### src/rtl/m68k_pkg.sv
// Shared constants for the m68k bus-cycle sequencer: device classes and FSM state encoding.
package m68k_pkg;

  localparam logic [1:0] DEV_NONE   = 2'd0;
  localparam logic [1:0] DEV_EEPROM = 2'd1;
  localparam logic [1:0] DEV_RAM    = 2'd2;
  localparam logic [1:0] DEV_OTHER  = 2'd3;

  localparam int ST_W = 3;

  typedef enum logic [ST_W-1:0] {
    ST_IDLE = 3'd0,
    ST_WAIT = 3'd1,
    ST_ACK  = 3'd2,
    ST_BERR = 3'd3,
    ST_DONE = 3'd4
  } state_t;

  // A cycle is requested when AS is low and at least one data strobe is low.
  function automatic logic start_req(input logic as_s, input logic uds_s, input logic lds_s);
    return !as_s && (!uds_s || !lds_s);
  endfunction

endpackage

### src/rtl/m68k_sync2.sv
// Two-flop synchroniser; RST_VAL sets the level held during reset (the inactive level).
module m68k_sync2 #(
  parameter logic RST_VAL = 1'b1
) (
  input  logic clk,
  input  logic rst,
  input  logic d,
  output logic q
);

  logic r_meta;
  logic r_q;

  always_ff @(posedge clk or posedge rst) begin
    if (rst) begin
      r_meta <= RST_VAL;
      r_q    <= RST_VAL;
    end else begin
      r_meta <= d;
      r_q    <= r_meta;
    end
  end

  assign q = r_q;

endmodule

### src/rtl/m68k_cycle_ctrl.sv
// 68000 bus-cycle sequencer: wait-state insertion, DTACK/BERR/OE generation.
// Optional macro BERR_WATCHDOG_EN enables the DEV_OTHER timeout to BERR.
module m68k_cycle_ctrl
  import m68k_pkg::*;
#(
  parameter int EEPROM_WS = 3,
  parameter int RAM_WS    = 1,
  parameter int TIMEOUT   = 255,
  parameter int CNT_W     = 8
) (
  input  logic            clk50,
  input  logic            reset,
  input  logic            as_n,
  input  logic            uds_n,
  input  logic            lds_n,
  input  logic            rw,
  input  logic [1:0]      dev_sel,
  input  logic            dtack_trig,
  output logic            dtack_n,
  output logic            berr_n,
  output logic            oe_n,
  output logic            busy,
  output logic [ST_W-1:0] dbg_state
);

  localparam logic [CNT_W-1:0] CNT_ONE = CNT_W'(1);

  logic w_as_s, w_uds_s, w_lds_s, w_rw_s, w_trig_s;

  m68k_sync2 #(.RST_VAL(1'b1)) u_sync_as   (.clk(clk50), .rst(reset), .d(as_n),       .q(w_as_s));
  m68k_sync2 #(.RST_VAL(1'b1)) u_sync_uds  (.clk(clk50), .rst(reset), .d(uds_n),      .q(w_uds_s));
  m68k_sync2 #(.RST_VAL(1'b1)) u_sync_lds  (.clk(clk50), .rst(reset), .d(lds_n),      .q(w_lds_s));
  m68k_sync2 #(.RST_VAL(1'b1)) u_sync_rw   (.clk(clk50), .rst(reset), .d(rw),         .q(w_rw_s));
  m68k_sync2 #(.RST_VAL(1'b0)) u_sync_trig (.clk(clk50), .rst(reset), .d(dtack_trig), .q(w_trig_s));

  state_t           r_state, w_state_nx;
  logic [CNT_W-1:0] r_cnt, w_cnt_nx;
  logic [1:0]       r_dev, w_dev_nx;
  logic             r_rw, w_rw_nx;
  logic             r_dtack_n, r_berr_n, r_oe_n;
  logic             w_active;

  // Handshake: the CPU holds as_n low to request a cycle; dtack_n (or berr_n) low is the
  // response and stays low until as_n is seen high, after which one DONE clock separates
  // this cycle from the next request.
  always_comb begin
    w_state_nx = r_state;
    w_cnt_nx   = r_cnt;
    w_dev_nx   = r_dev;
    w_rw_nx    = r_rw;
    case (r_state)
      ST_IDLE: begin
        if (start_req(w_as_s, w_uds_s, w_lds_s)) begin
          w_dev_nx   = dev_sel;
          w_rw_nx    = w_rw_s;
          w_state_nx = ST_WAIT;
          case (dev_sel)
            DEV_EEPROM: w_cnt_nx = CNT_W'(EEPROM_WS);
            DEV_RAM:    w_cnt_nx = CNT_W'(RAM_WS);
            DEV_OTHER:  w_cnt_nx = CNT_W'(TIMEOUT);
            default: begin
              w_cnt_nx   = '0;
              w_state_nx = ST_BERR;
            end
          endcase
        end
      end
      ST_WAIT: begin
        if (w_as_s) begin
          w_state_nx = ST_DONE;
        end else if (r_dev == DEV_OTHER) begin
          // Peripheral ready takes priority over the watchdog expiring on the same clock.
          if (w_trig_s) begin
            w_state_nx = ST_ACK;
          end else if (r_cnt != '0) begin
            w_cnt_nx = r_cnt - CNT_ONE;
          end
`ifdef BERR_WATCHDOG_EN
          else begin
            w_state_nx = ST_BERR;
          end
`endif
        end else if (r_cnt == '0) begin
          w_state_nx = ST_ACK;
        end else begin
          w_cnt_nx = r_cnt - CNT_ONE;
        end
      end
      ST_ACK, ST_BERR: begin
        if (w_as_s) w_state_nx = ST_DONE;
      end
      ST_DONE: w_state_nx = ST_IDLE;
      default: w_state_nx = ST_IDLE;
    endcase
  end

  // Nothing asserts on the start edge itself; outputs follow the next state from cycle 1 on.
  assign w_active = (r_state != ST_IDLE);

  always_ff @(posedge clk50 or posedge reset) begin
    if (reset) begin
      r_state   <= ST_IDLE;
      r_cnt     <= '0;
      r_dev     <= DEV_NONE;
      r_rw      <= 1'b1;
      r_dtack_n <= 1'b1;
      r_berr_n  <= 1'b1;
      r_oe_n    <= 1'b1;
    end else begin
      r_state   <= w_state_nx;
      r_cnt     <= w_cnt_nx;
      r_dev     <= w_dev_nx;
      r_rw      <= w_rw_nx;
      r_dtack_n <= !(w_active && (w_state_nx == ST_ACK));
      r_berr_n  <= !(w_active && (w_state_nx == ST_BERR));
      r_oe_n    <= !(w_active && w_rw_nx &&
                     ((w_state_nx == ST_WAIT) || (w_state_nx == ST_ACK)));
    end
  end

  assign dtack_n   = r_dtack_n;
  assign berr_n    = r_berr_n;
  assign oe_n      = r_oe_n;
  assign busy      = w_active;
  assign dbg_state = r_state;

endmodule

### config.mk
export PLATFORM = asap7
export DESIGN_NAME = m68k_cycle_ctrl
export DESIGN_NICKNAME = d
export VERILOG_FILES = /design/src/rtl/m68k_pkg.sv /design/src/rtl/m68k_sync2.sv /design/src/rtl/m68k_cycle_ctrl.sv
export SDC_FILE = /design/constraint.sdc
export NUM_CORES = 1
export LEC_CHECK = 0
export BUFFER_PORTS_ARGS = -buffer_cell BUFx2_ASAP7_75t_R
export CAP_MARGIN = 20
export CORE_ASPECT_RATIO = 0.7
export CORE_MARGIN = 1.2
export CORE_UTILIZATION = 40
export CORNER = BC
export DETAILED_ROUTE_END_ITERATION = 10
export PLACE_DENSITY = 0.58
export SYNTH_ARGS = -nofsm -noshare
export SYNTH_HDL_FRONTEND = slang
export SYNTH_SLANG_ARGS = --single-unit
### constraint.sdc
# times in ps, capacitances in fF
create_clock -name clk50 -period 260 [get_ports clk50]
set_clock_uncertainty 5 [all_clocks]
set_input_delay 52 -clock clk50 [delete_from_list [all_inputs] [get_ports clk50]]
set_output_delay 52 -clock clk50 [all_outputs]
set_load 3 [all_outputs]
**Yosys cells after proc, flatten, opt, wreduce, memory -nomap -nowiden**

Index checks and enable logic that the tools add are counted.

- Add/subtract/negate cells: 1
- Equal/unequal tests: 15
- Mux-type cells: 18
- Reductions and logical operators: 22

Operators with widths:

| kind | count |
|---|---|
| $mux W8 | 6 |
| $pmux W8 S3 | 1 |
| $mux W3 | 6 |
| $pmux W8 S2 | 1 |
| $eq A3 B2 Y1 const B | 4 |
| $ne A3 B3 Y1 const B | 3 |
| $pmux W3 S3 | 1 |
| $logic_not A8 Y1 | 1 |
| $reduce_bool A8 Y1 | 1 |
| $sub A8 B1 Y8 const B | 1 |
| $eq A2 B2 Y1 const B | 3 |
| $eq A3 B1 Y1 const B | 2 |
| $logic_not A1 Y1 | 6 |
| $reduce_and A6 Y1 | 1 |
| $logic_and A1 B1 Y1 | 5 |
| $ne A2 B2 Y1 const B | 2 |
| $logic_not A3 Y1 | 1 |
| $reduce_bool A3 Y1 | 1 |
| $reduce_or A3 Y1 | 1 |
| $eq A2 B1 Y1 const B | 1 |
| $logic_or A1 B1 Y1 | 2 |
| $mux W1 | 2 |
| $mux W2 | 1 |
| $reduce_and A2 Y1 | 1 |
| other kinds (2) | 2 |

- Flip-flop bits (word level): 27
- Input bits: 9

**Depth between registers and ports, before layout**

Gate-level depths: netlist of the first run.

- Word-level depth: 9
- Depth in mapped cells: 8
- Gate-level depth less buffers: 5

**Modules after synthesis**

From an unflattened synthesis of the first run, not the netlist that was laid out.

- Cell total of the unflattened synthesis: 139
- Area total of the unflattened synthesis: 20.529 µm²

Modules (own cells, without submodules):

| module | instances | cells each | area each (µm²) | seq. area each (µm²) |
|---|---|---|---|---|
| m68k_cycle_ctrl | 1 | 109 | 15.426 | 6.444 |
| m68k_sync2 | 5 | 6 | 1.021 | 0.758 |

**Least setup slack after synthesis of the first run**

OpenSTA, ideal clock, no wires.

- Path kind: register -> register
- Start point: reg r_cnt[1]
- End point: reg r_oe_n, in the netlist oe_n
- Setup time: 5.7 ps
- Data arrival time: 195.3 ps
- Required time: 249.3 ps
- Setup slack: 54.0 ps
- Cell stages (with the launch flop): 7
- Path buffers: 1
- Cells stage by stage: DFFASRHQNx1 -> AND4x1 -> BUFx8 -> AND4x1 -> AOI211x1 -> XOR2x1 -> OR3x2

- Longest elaborated chain between the ends: 9

RTL lines:

| what | line | RTL |
|---|---|---|
| from (decl) | m68k_cycle_ctrl.sv:37 | `logic [CNT_W-1:0] r_cnt, w_cnt_nx;` |
| from (signal assigned) | m68k_cycle_ctrl.sv:111 | `r_cnt <= w_cnt_nx;` |
| $logic_not A8 Y1 * | m68k_cycle_ctrl.sv:83 | `end else if (r_cnt == '0) begin` |
| $mux W3 * | m68k_cycle_ctrl.sv:83 |  |
| $mux W3 * | m68k_cycle_ctrl.sv:71 | `end else if (r_dev == DEV_OTHER) begin` |
| $mux W3 * | m68k_cycle_ctrl.sv:69 | `if (w_as_s) begin` |
| $pmux W3 S3 * | m68k_cycle_ctrl.sv:51 | `case (r_state)` |
| $eq A3 B1 Y1 / $eq A3 B2 Y1 (equally long branches) | m68k_cycle_ctrl.sv:117 | `((w_state_nx == ST_WAIT) \|\| (w_state_nx == ST_ACK)));` |
| $logic_or A1 B1 Y1 * | m68k_cycle_ctrl.sv:117 |  |
| $logic_and A1 B1 Y1 * | m68k_cycle_ctrl.sv:116 | `r_oe_n <= !(w_active && w_rw_nx &&` |
| $logic_not A1 Y1 * | m68k_cycle_ctrl.sv:116 |  |
| to (signal assigned) | m68k_cycle_ctrl.sv:116 |  |
| to (decl) | m68k_cycle_ctrl.sv:40 | `logic r_dtack_n, r_berr_n, r_oe_n;` |

Every way passes the cells marked *; elsewhere a longest branch is shown, timed or not.
A chain may end at the register's enable or synchronous reset.

**Final worst setup path of the first run**

Same ends and word-level chain as after synthesis.

==> flow_summary.yaml, run 1 <==
critical_path:
  crit_path_max_incr_delay_ps: 58
  path_depth: 5
  worst-path-buf-inv: 0
  start_kind: "flip-flop"
  regToRegSetupSlack_ps: 42
  crit_chain: "AND4x1 -> AND4x1 -> AOI211x1 -> XOR2x1 -> OR3x2"
  r2r_start: "r_cnt[1]"
  worst_path_most_repeated_cell: "AND4x1"
  crit_family: "simple AND/OR/NAND/NOR gates"
  critical_path_class: "flip-flop to flip-flop"
  endpoint_kind: "flip-flop"
  cp.required_ps: 293
  critical_path_arrival_ps: 252
  crit_start: "r_cnt[1]"
  crit_end: "oe_n"
  r2r_end: "oe_n"
  slowest_stage: "DFFASRHQNx1"
  r2r_cells: 5
  crit_fanout: 7
logic_synthesis:
  syn_inst: 118
  synthesis.area_sq_um: 19.0
  synth_comb_area_leader: "compound AO/OA/AOI/OAI gates"
  synth-compound-area-share: 0.197
  ys_seq_elements: 27
  yosys.area_share.adder: 0
  ys_types: 32
  seq_area_frac_synth: 0.539
  yosys_warnings: 1
  synthSimpleGateAreaFrac: 0.168
  synth_xor_area_frac: 0.0177
  synth.avg_cell_area_sq_um: 0.161
routing:
  drt-vias-per-instance: 6.16
  wl_m4_um: 25
  postRouteAntennaNets: 0
  wire_per_inst_um: 1.53
  first_pass_iters: 2
  vias: 1225
  drc_errors: 0
  drt-m2-wl_um: 133
  drtIter0Drc: 22
  routed-wl-m3_um: 139
  routed_wl_um: 305
global_route:
  grt_pass1_wl_um: 518
  grt_max_degree: 18
  grt_overflow_total: 0
  grtUsageTotal: 0.0453
  grt_pass1_vias: 1143
cells_and_area:
  layout.cells.non_filler: 199
  multi_input_area_sq_um: 7.28
  areaGrowthSynthToFinish_pct: 16.3
  regArea_sq_um: 10.2
  drive_above_1_share: 0.252
  diodes: 0
  nNetsFinal: 169
  nFillCells: 229
  post-route-util: 0.502
sta:
  setup-tns-final_ps: 0
  grt_setup_unrepaired: "no"
  hold_ws_ps: 3.65
  tightest_slew_ps: 130
  max_freq_mhz: 4580
  relSlewSlack: 0.595
  drv_slew: 0
  fin_crit_sh: 0.840
  hold_violations: 0
  finalCriticalPeriod_ps: 218
  setup_violations: 0
die:
  dieWidth_um: 10.6
  die_h_um: 8.17
  core_area_sq_um: 44.0
  start_util: 0.431
  dieArea_sq_um: 86.9
  ios: 16
  rows: 20
cts:
  cts.root.buffer_cell: "BUFx2"
  post_cts.repair.setup_buffers: 0
  cts-resized-gates: 0
  tritoncts: "built"
  htreeDepth: 1
  cts.clk_slew.worst_paths_ps: 35
  hold_buffers: 0
  clk_path_buf_depth: 2
  clkLatencyLatePin_ps: 39
  cts.sinks: 27
  numCtsBuffers: 3
pwr:
  ir_worst_vdd_uv: 6880
  power_leakage_nw: 9.85
  p_clk_frac: 0.114
  p_sw_mw: 0.243
  powerDensity_nw_per_um2: 26800
  combPwrFrac: 0.464
  p_sw_frac: 0.411
  seq_power_share: 0.422
  internal_power_mw: 0.348
job:
  cap_violations: 0
run_status:
  outcome: "finished, final reports clean"
placed_design:
  hpwl_um: 236
  routabilityCongestion: 0.554
  portBuffers: 15
  place_inst: 195
min_path:
  hold_path_class: "input pin to flip-flop"
==> how the worst min path moves through the flow <==
stage                     cells after the start               from                  to
after CTS                                     1         dtack_trig  u_sync_trig.r_meta
after detailed placement                      1  u_sync_lds.r_meta        u_sync_lds.q
final                                         1         dtack_trig  u_sync_trig.r_meta
after floorplan                               1   u_sync_as.r_meta         u_sync_as.q
after global routing                          1                 rw    u_sync_rw.r_meta
after global placement                        1   u_sync_rw.r_meta         u_sync_rw.q
==> worst register-to-register path, stage delays in order (launching register included) <==
cell	delay [ps]
DFFASRHQNx1	58
AND4x1	47
AND4x1	36
AOI211x1	26
XOR2x1	23
OR3x2	24
==> cell usage in the layout (no fill, tap or decap), types with 5 or more instances in the layout <==
cell          n
AND3x1        7
AO21x1        7
AOI21x1       5
BUFx2        18
DFFASRHQNx1  27
INVx1        16
NAND2x1       7
OA21x2        8
TIEHIx1      27
==> logic make-up (layout without fill, tap and decap cells) <==
| logic type | count (synthesis) | after routing |
|---|---|---|
| AO/OA/AOI/OAI | 33 | 33 |
| AND/OR/NAND/NOR | 33 | 33 |
| flip-flops | 27 | 27 |
| buffers and inverters | 22 | 37 |
| XOR/XNOR | 2 | 2 |
| other | 1 | 27 |
==> registers in the layout, summed over array words and instances (netlist names) <==
name	flops
r_cnt	8
dbg_state	3
r_dev	2
berr_n	1
dtack_n	1
oe_n	1
r_rw	1
u_sync_as.q	1
u_sync_as.r_meta	1
u_sync_lds.q	1
u_sync_lds.r_meta	1
u_sync_rw.q	1
u_sync_rw.r_meta	1
u_sync_trig.q	1
u_sync_trig.r_meta	1
u_sync_uds.q	1
u_sync_uds.r_meta	1
==> power groups by stage <==
stage / sequential, mW / clock (mW) / combinational (mW)
3_5_place_dp: 0.254 / 0 / 0.275
3_3_place_gp: 0.253 / 0 / 0.272
4_1_cts: 0.249 / 0.0693 / 0.275
5_1_grt: 0.253 / 0.0747 / 0.288
2_1_floorplan: 0.244 / 0 / 0.265
6_report: 0.249 / 0.0676 / 0.274
==> area by class of cell <==
class | instances | area share
clock buffer | 3 | 0.00989
clock inverter | 1 | 0.00396
inverter | 17 | 0.0343
multi-input combinational | 68 | 0.329
sequential | 27 | 0.463
tap | 40 | 0.0528
tie | 27 | 0.0534
timing repair buffer | 16 | 0.0534
==> synthesized netlist by cell type <==
master / count / area (sq um)
AND2x2: 3 / 0.262
AND3x1: 7 / 0.612
AND4x1: 3 / 0.306
AND4x2: 1 / 0.117
AND5x1: 1 / 0.117
AO21x1: 7 / 0.612
AO22x1: 1 / 0.131
AO32x1: 2 / 0.233
AOI211x1: 2 / 0.350
AOI21x1: 5 / 0.583
AOI22x1: 1 / 0.146
BUFx2: 1 / 0.0729
BUFx6f: 3 / 0.437
BUFx8: 1 / 0.175
DFFASRHQNx1: 27 / 10.2
INVx1: 16 / 0.700
INVx2: 1 / 0.0583
NAND2x1: 7 / 0.612
NAND3x1: 1 / 0.160
NOR2x1: 2 / 0.175
OA211x2: 2 / 0.233
OA21x2: 8 / 0.816
OAI21x1: 3 / 0.350
OAI22x1: 2 / 0.292
OR2x4: 2 / 0.233
OR3x1: 3 / 0.262
OR3x2: 1 / 0.102
OR3x4: 1 / 0.131
OR4x1: 1 / 0.102
TIEHIx1: 1 / 0.0437
XNOR2x2: 1 / 0.160
XOR2x1: 1 / 0.175
==> per-layer routing <==
layer  vias up  share of wire  GRT usage
M7           -              0          0
M6           0              0          0
M5           0          0.020    0.00822
M4           6          0.082     0.0225
M3          55           0.46     0.0819
M2         710           0.44      0.110
M1         454              -          -
==> metrics by stage <==
stage	power, mW	area [sq um]	worst slack, ps
after CTS	0.594	22.1	40.6
final	0.591	22.1	41.6
after global routing	0.616	22.1	35.5
after global placement	0.525	21.8	47.0
after detailed placement	0.528	21.8	44.9
after floorplan	0.508	20.1	54.0
Note: power is estimated with default switching activity, not from simulation.
==> run 2: changes to the inputs <==
- ABC_AREA: not set -> 1
- clock period: 260 -> 210 ps (I/O delays scaled with it)
==> flow_summary.yaml, run 2 <==
cts:
  cts.sinks: 27
  clk_path_buf_depth: 2
  tritoncts: "built"
  cts.clk_slew.worst_paths_ps: 39
  clkLatencyLatePin_ps: 41
  htreeDepth: 1
  numCtsBuffers: 3
  cts.root.buffer_cell: "BUFx2"
cells_and_area:
  drive_above_1_share: 0.281
  final_cell_mix: "DFFASRHQNx1, TIEHIx1, INVx1"
  design_area_sq_um: 25.2
  areaGrowthSynthToFinish_pct: 22.3
  nNetsFinal: 202
  largest_reg_flops: 8
  diodes: 0
  layout.cells.non_filler: 234
  largest_register: "r_cnt"
logic_synthesis:
  ys_seq_elements: 27
  seq_area_frac_synth: 0.498
  synthTopCellsByCount: "DFFASRHQNx1, INVx1, NOR2x1, AOI21x1"
  postSynth.asyncResetShare: 1.00
  synth.avg_cell_area_sq_um: 0.150
  synth_most_common_cell: "DFFASRHQNx1"
  synth_top_area_frac: 0.498
  netlist_top_cells_area: "DFFASRHQNx1, NOR2x1, INVx1"
  ys.flop_type: "DFFASRHQNx1"
  yosys_warnings: 1
  ys_types: 24
  yosysTopAreaCell: "DFFASRHQNx1"
  synthesis.area_sq_um: 20.6
  syn_inst: 137
critical_path:
  critical_path_class: "flip-flop to output port"
  start_kind: "flip-flop"
  crit_fanout: 3
  regToRegSetupSlack_ps: 14
  crit_start: "dbg_state[1]"
  endpoint_kind: "output port"
  crit_path_max_incr_delay_ps: 58
  r2r_start: "r_cnt[1]"
  path_depth: 3
  worst-path-buf-inv: 1
  critical_path_arrival_ps: 152
  crit_end: "busy"
  slowest_stage: "DFFASRHQNx1"
  crit_family: "flip-flops"
  r2r_cells: 7
  cp.required_ps: 163
  crit_chain: "NAND2x2 -> OR2x2 -> BUFx2"
  r2r_end: "r_cnt[4]"
min_path:
  hold_path_class: "input pin to flip-flop"
pwr:
  power_leakage_nw: 11.9
  total_power_mw: 0.876
  ir_worst_vdd_uv: 9070
  powerDensity_nw_per_um2: 34800
global_route:
  grt_overflow_total: 0
  grtUsageTotal: 0.0472
  grt_max_degree: 18
  grt_pass1_wl_um: 558
  grt_pass1_vias: 1229
placed_design:
  routabilityCongestion: 0.521
  place_inst: 222
  hpwl_um: 254
  portBuffers: 15
  placedInstanceArea_sq_um: 24.1
  dp_slack_ps: 13.3
die:
  die_h_um: 8.40
  core_area_sq_um: 48.1
  dieWidth_um: 11.0
  ios: 16
  rows: 21
  start_util: 0.428
  dieArea_sq_um: 92.2
sta:
  finalCriticalPeriod_ps: 199
  setup-tns-final_ps: 0
  relSlewSlack: 0.814
  tightest_slew_ps: 59.5
  setup_violations: 0
  grt_setup_unrepaired: "no"
  max_freq_mhz: 5030
  drv_slew: 0
  fin_crit_sh: 0.947
  worst_slack_ps: 11.2
  hold_violations: 0
routing:
  drc_errors: 0
  postRouteAntennaNets: 0
  drtIter0Drc: 19
  wl_m4_um: 27
  routed_wl_um: 317
  first_pass_iters: 2
  drt-vias-per-instance: 5.34
  wire_per_inst_um: 1.35
  vias: 1250
  drt-m2-wl_um: 126
  routed-wl-m3_um: 158
run_status:
  outcome: "finished, final reports clean"
job:
  cap_violations: 0
-- run 2: cell count changes in the layout (fill, tap and decap cells not counted), sizes merged, moves of 5 or more --
cell	before	now
OAI21	3	8
NAND2	7	14
BUF	19	29
INV	18	29
OA21	8	1
NOR2	2	19
OR3	5	0
-- run 2: repair_timing --
action | 4_1_cts | 5_1_grt
pin swaps | 0 | 0
hold buffers | 5 | 0
setup buffers | 2 | 1
cloned | 0 | 0
gates resized for setup | 0 | 0
hold endpoints to repair | 5 | 0
endpoints found under the setup margin | 1 | 2
-- run 2: worst register-to-register path: stages (launching register included) --
cell and delay (ps):
DFFASRHQNx1 60, NAND2x2 19, NOR2x2 20, NAND2x2 20, NAND2x2 13, NAND2x2 21
NOR2x1 14, AOI21x1 10
-- run 2: kinds of logic (layout without fill, tap and decap cells) --
kind of cell | Yosys count | count (layout) | synth area share
AOI/OAI and AO/OA | 27 | 27 | 0.142
xor gates and xnor gates | 1 | 1 | 0.00780
buffers and inverters | 29 | 58 | 0.0687
DFF | 27 | 27 | 0.498
other | 1 | 27 | 0.00213
and+or+nand+nor | 52 | 52 | 0.281
-- run 2: where the power goes --
group	switching, mW	internal, mW
registers	0.0593	0.259
clock network	0.0648	0.0243
logic	0.277	0.192
total	0.401	0.475
-- run 2: metrics by stage --
step	hold WS, ps	utilization
5_1_grt	0.277	0.523
3_5_place_dp	26.3	0.502
4_1_cts	3.01	0.520
3_3_place_gp	26.0	0.502
2_1_floorplan	25.8	-
6_report	2.96	0.523
-- run 2: final cells by class --
class                      count  area (sq um)
fill                         281          22.9
sequential                    27          10.2
multi-input combinational     80          8.88
timing repair buffer          26          2.04
inverter                      28          1.27
tap                           42          1.22
tie                           27          1.18
clock buffer                   3         0.219
clock inverter                 1         0.102
-- run 2: worst min-delay path by stage --
stage | from | endpoint | slack [ps] | depth (start not counted)
3_5_place_dp | u_sync_as.r_meta | u_sync_as.q | 26 | 1
4_1_cts | rw | u_sync_rw.r_meta | 3 | 2
3_3_place_gp | u_sync_as.r_meta | u_sync_as.q | 26 | 1
5_1_grt | rw | u_sync_rw.r_meta | 0.3 | 2
6_report | uds_n | u_sync_uds.r_meta | 3 | 2
2_1_floorplan | u_sync_as.r_meta | u_sync_as.q | 26 | 1
-- run 2: layer usage --
metal | global-route usage | share of wire | vias to the layer above
M1 | - | - | 501
M2 | 0.103 | 0.40 | 696
M3 | 0.0952 | 0.50 | 46
M4 | 0.0214 | 0.085 | 7
M5 | 0.00987 | 0.016 | 0
M6 | 0 | 0 | 0
M7 | 0 | 0 | -
==> run 3: changes to the inputs <==
- CORE_MARGIN: 1.2 -> 1.5
==> flow_summary.yaml, run 3 (synthesis gave the netlist of run 2 again) <==
run_status:
  outcome: "finished, final reports clean"
sta:
  worst_slack_ps: 7.88
  tightest_slew_ps: 60.1
  finalCriticalPeriod_ps: 202
  max_freq_mhz: 4950
  grt_setup_unrepaired: "no"
  setup_violations: 0
  setup-tns-final_ps: 0
  fin_crit_sh: 0.962
  relSlewSlack: 0.812
  hold_ws_ps: 3.36
  hold_violations: 0
  drv_slew: 0
pwr:
  seq_power_share: 0.372
  p_clk_frac: 0.101
  p_sw_frac: 0.456
  p_sw_mw: 0.396
  power_leakage_nw: 11.8
  ir_worst_vdd_uv: 8490
  powerDensity_nw_per_um2: 34600
  total_power_mw: 0.868
  internal_power_mw: 0.472
  combPwrFrac: 0.527
routing:
  drtIter0Drc: 18
  vias: 1204
  drt-vias-per-instance: 5.17
  postRouteAntennaNets: 0
  routed_wl_um: 309
  first_pass_iters: 2
  wire_per_inst_um: 1.33
  drc_errors: 0
die:
  core_area_sq_um: 48.4
  start_util: 0.425
  die_h_um: 9
  ios: 16
  dieWidth_um: 11.6
  rows: 21
  dieArea_sq_um: 104
cells_and_area:
  largest_reg_flops: 8
  largest_register: "r_cnt"
  regArea_sq_um: 10.2
  nNetsFinal: 201
  drive_above_1_share: 0.277
  post-route-util: 0.518
  nFillCells: 275
  diodes: 0
  areaGrowthSynthToFinish_pct: 21.8
  multi_input_area_sq_um: 8.88
  final_cell_mix: "DFFASRHQNx1, TIEHIx1, INVx1"
  layout.cells.non_filler: 233
  design_area_sq_um: 25.1
placed_design:
  routabilityCongestion: 0.520
  place_inst: 222
  portBuffers: 15
  dp_slack_ps: 13.7
  hpwl_um: 259
  placedInstanceArea_sq_um: 24.1
cts:
  numCtsBuffers: 3
  cts.clk_slew.worst_paths_ps: 38
  clkLatencyLatePin_ps: 40
  tritoncts: "built"
  cts.sinks: 27
  clk_path_buf_depth: 2
  cts-resized-gates: 0
  cts.root.buffer_cell: "BUFx2"
  htreeDepth: 1
global_route:
  grt_pass1_vias: 1221
  grt_overflow_total: 0
  grt_max_degree: 18
  grtUsageTotal: 0.0411
  grt_pass1_wl_um: 558
job:
  cap_violations: 0
critical_path:
  start_kind: "flip-flop"
  critical_path_class: "flip-flop to output port"
  critical_path_arrival_ps: 155
  endpoint_kind: "output port"
  crit_fanout: 4
  cp.required_ps: 163
min_path:
  hold_path_class: "input pin to flip-flop"
[run 3: cell type report]
| class | instances | area share |
|---|---|---|
| Inverter | 28 | 0.0506 |
| Clock inverter | 1 | 0.00407 |
| Timing Repair Buffer | 25 | 0.0780 |
| Tap cell | 42 | 0.0489 |
| Tie cell | 27 | 0.0471 |
| Clock buffer | 3 | 0.00873 |
| Multi-Input combinational cell | 80 | 0.354 |
| Sequential cell | 27 | 0.408 |
[run 3: power groups by stage]
stage               sequential (mW)  combinational, mW  clock (mW)
finish                        0.323              0.457      0.0875
global route                  0.329              0.485      0.0952
CTS                           0.324              0.462      0.0909
detailed placement            0.332              0.447           0
global placement              0.331              0.443           0
floorplan                     0.329              0.390           0
[run 3: final timing paths]
path / from / to / slack, ps / cells after the start
max: dbg_state[2] / busy / 8 / 3
min: rw / u_sync_rw.r_meta / 3 / 2
max reg2reg: dbg_state[2] / oe_n / 9 / 7
min reg2reg: u_sync_lds.r_meta / u_sync_lds.q / 27 / 1
max in group asynchronous: reset / r_rw / 155 / 3
min in group asynchronous: reset / dbg_state[2] / 7 / 3
[run 3: metal layers]
layer / wire (um) / track usage / up-vias
M1: - / - / 498
M4: 23 / 0.0194 / 7
M7: 0 / 0 / -
M3: 149 / 0.0806 / 38
M6: 0 / 0 / 0
M2: 132 / 0.0937 / 661
M5: 4 / 0.00660 / 0
[run 3: what timing repair did]
action                                  in CTS  in global routing
endpoints found under the setup margin       1                  0
setup buffers                                2                  0
hold buffers                                 5                  0
endpoints found under the hold margin        5                  0
[run 3: worst max-delay path: stages, from the launching register on]
cell and delay, ps:
DFFASRHQNx1 66, INVx1 15, OR2x2 18, BUFx2 16
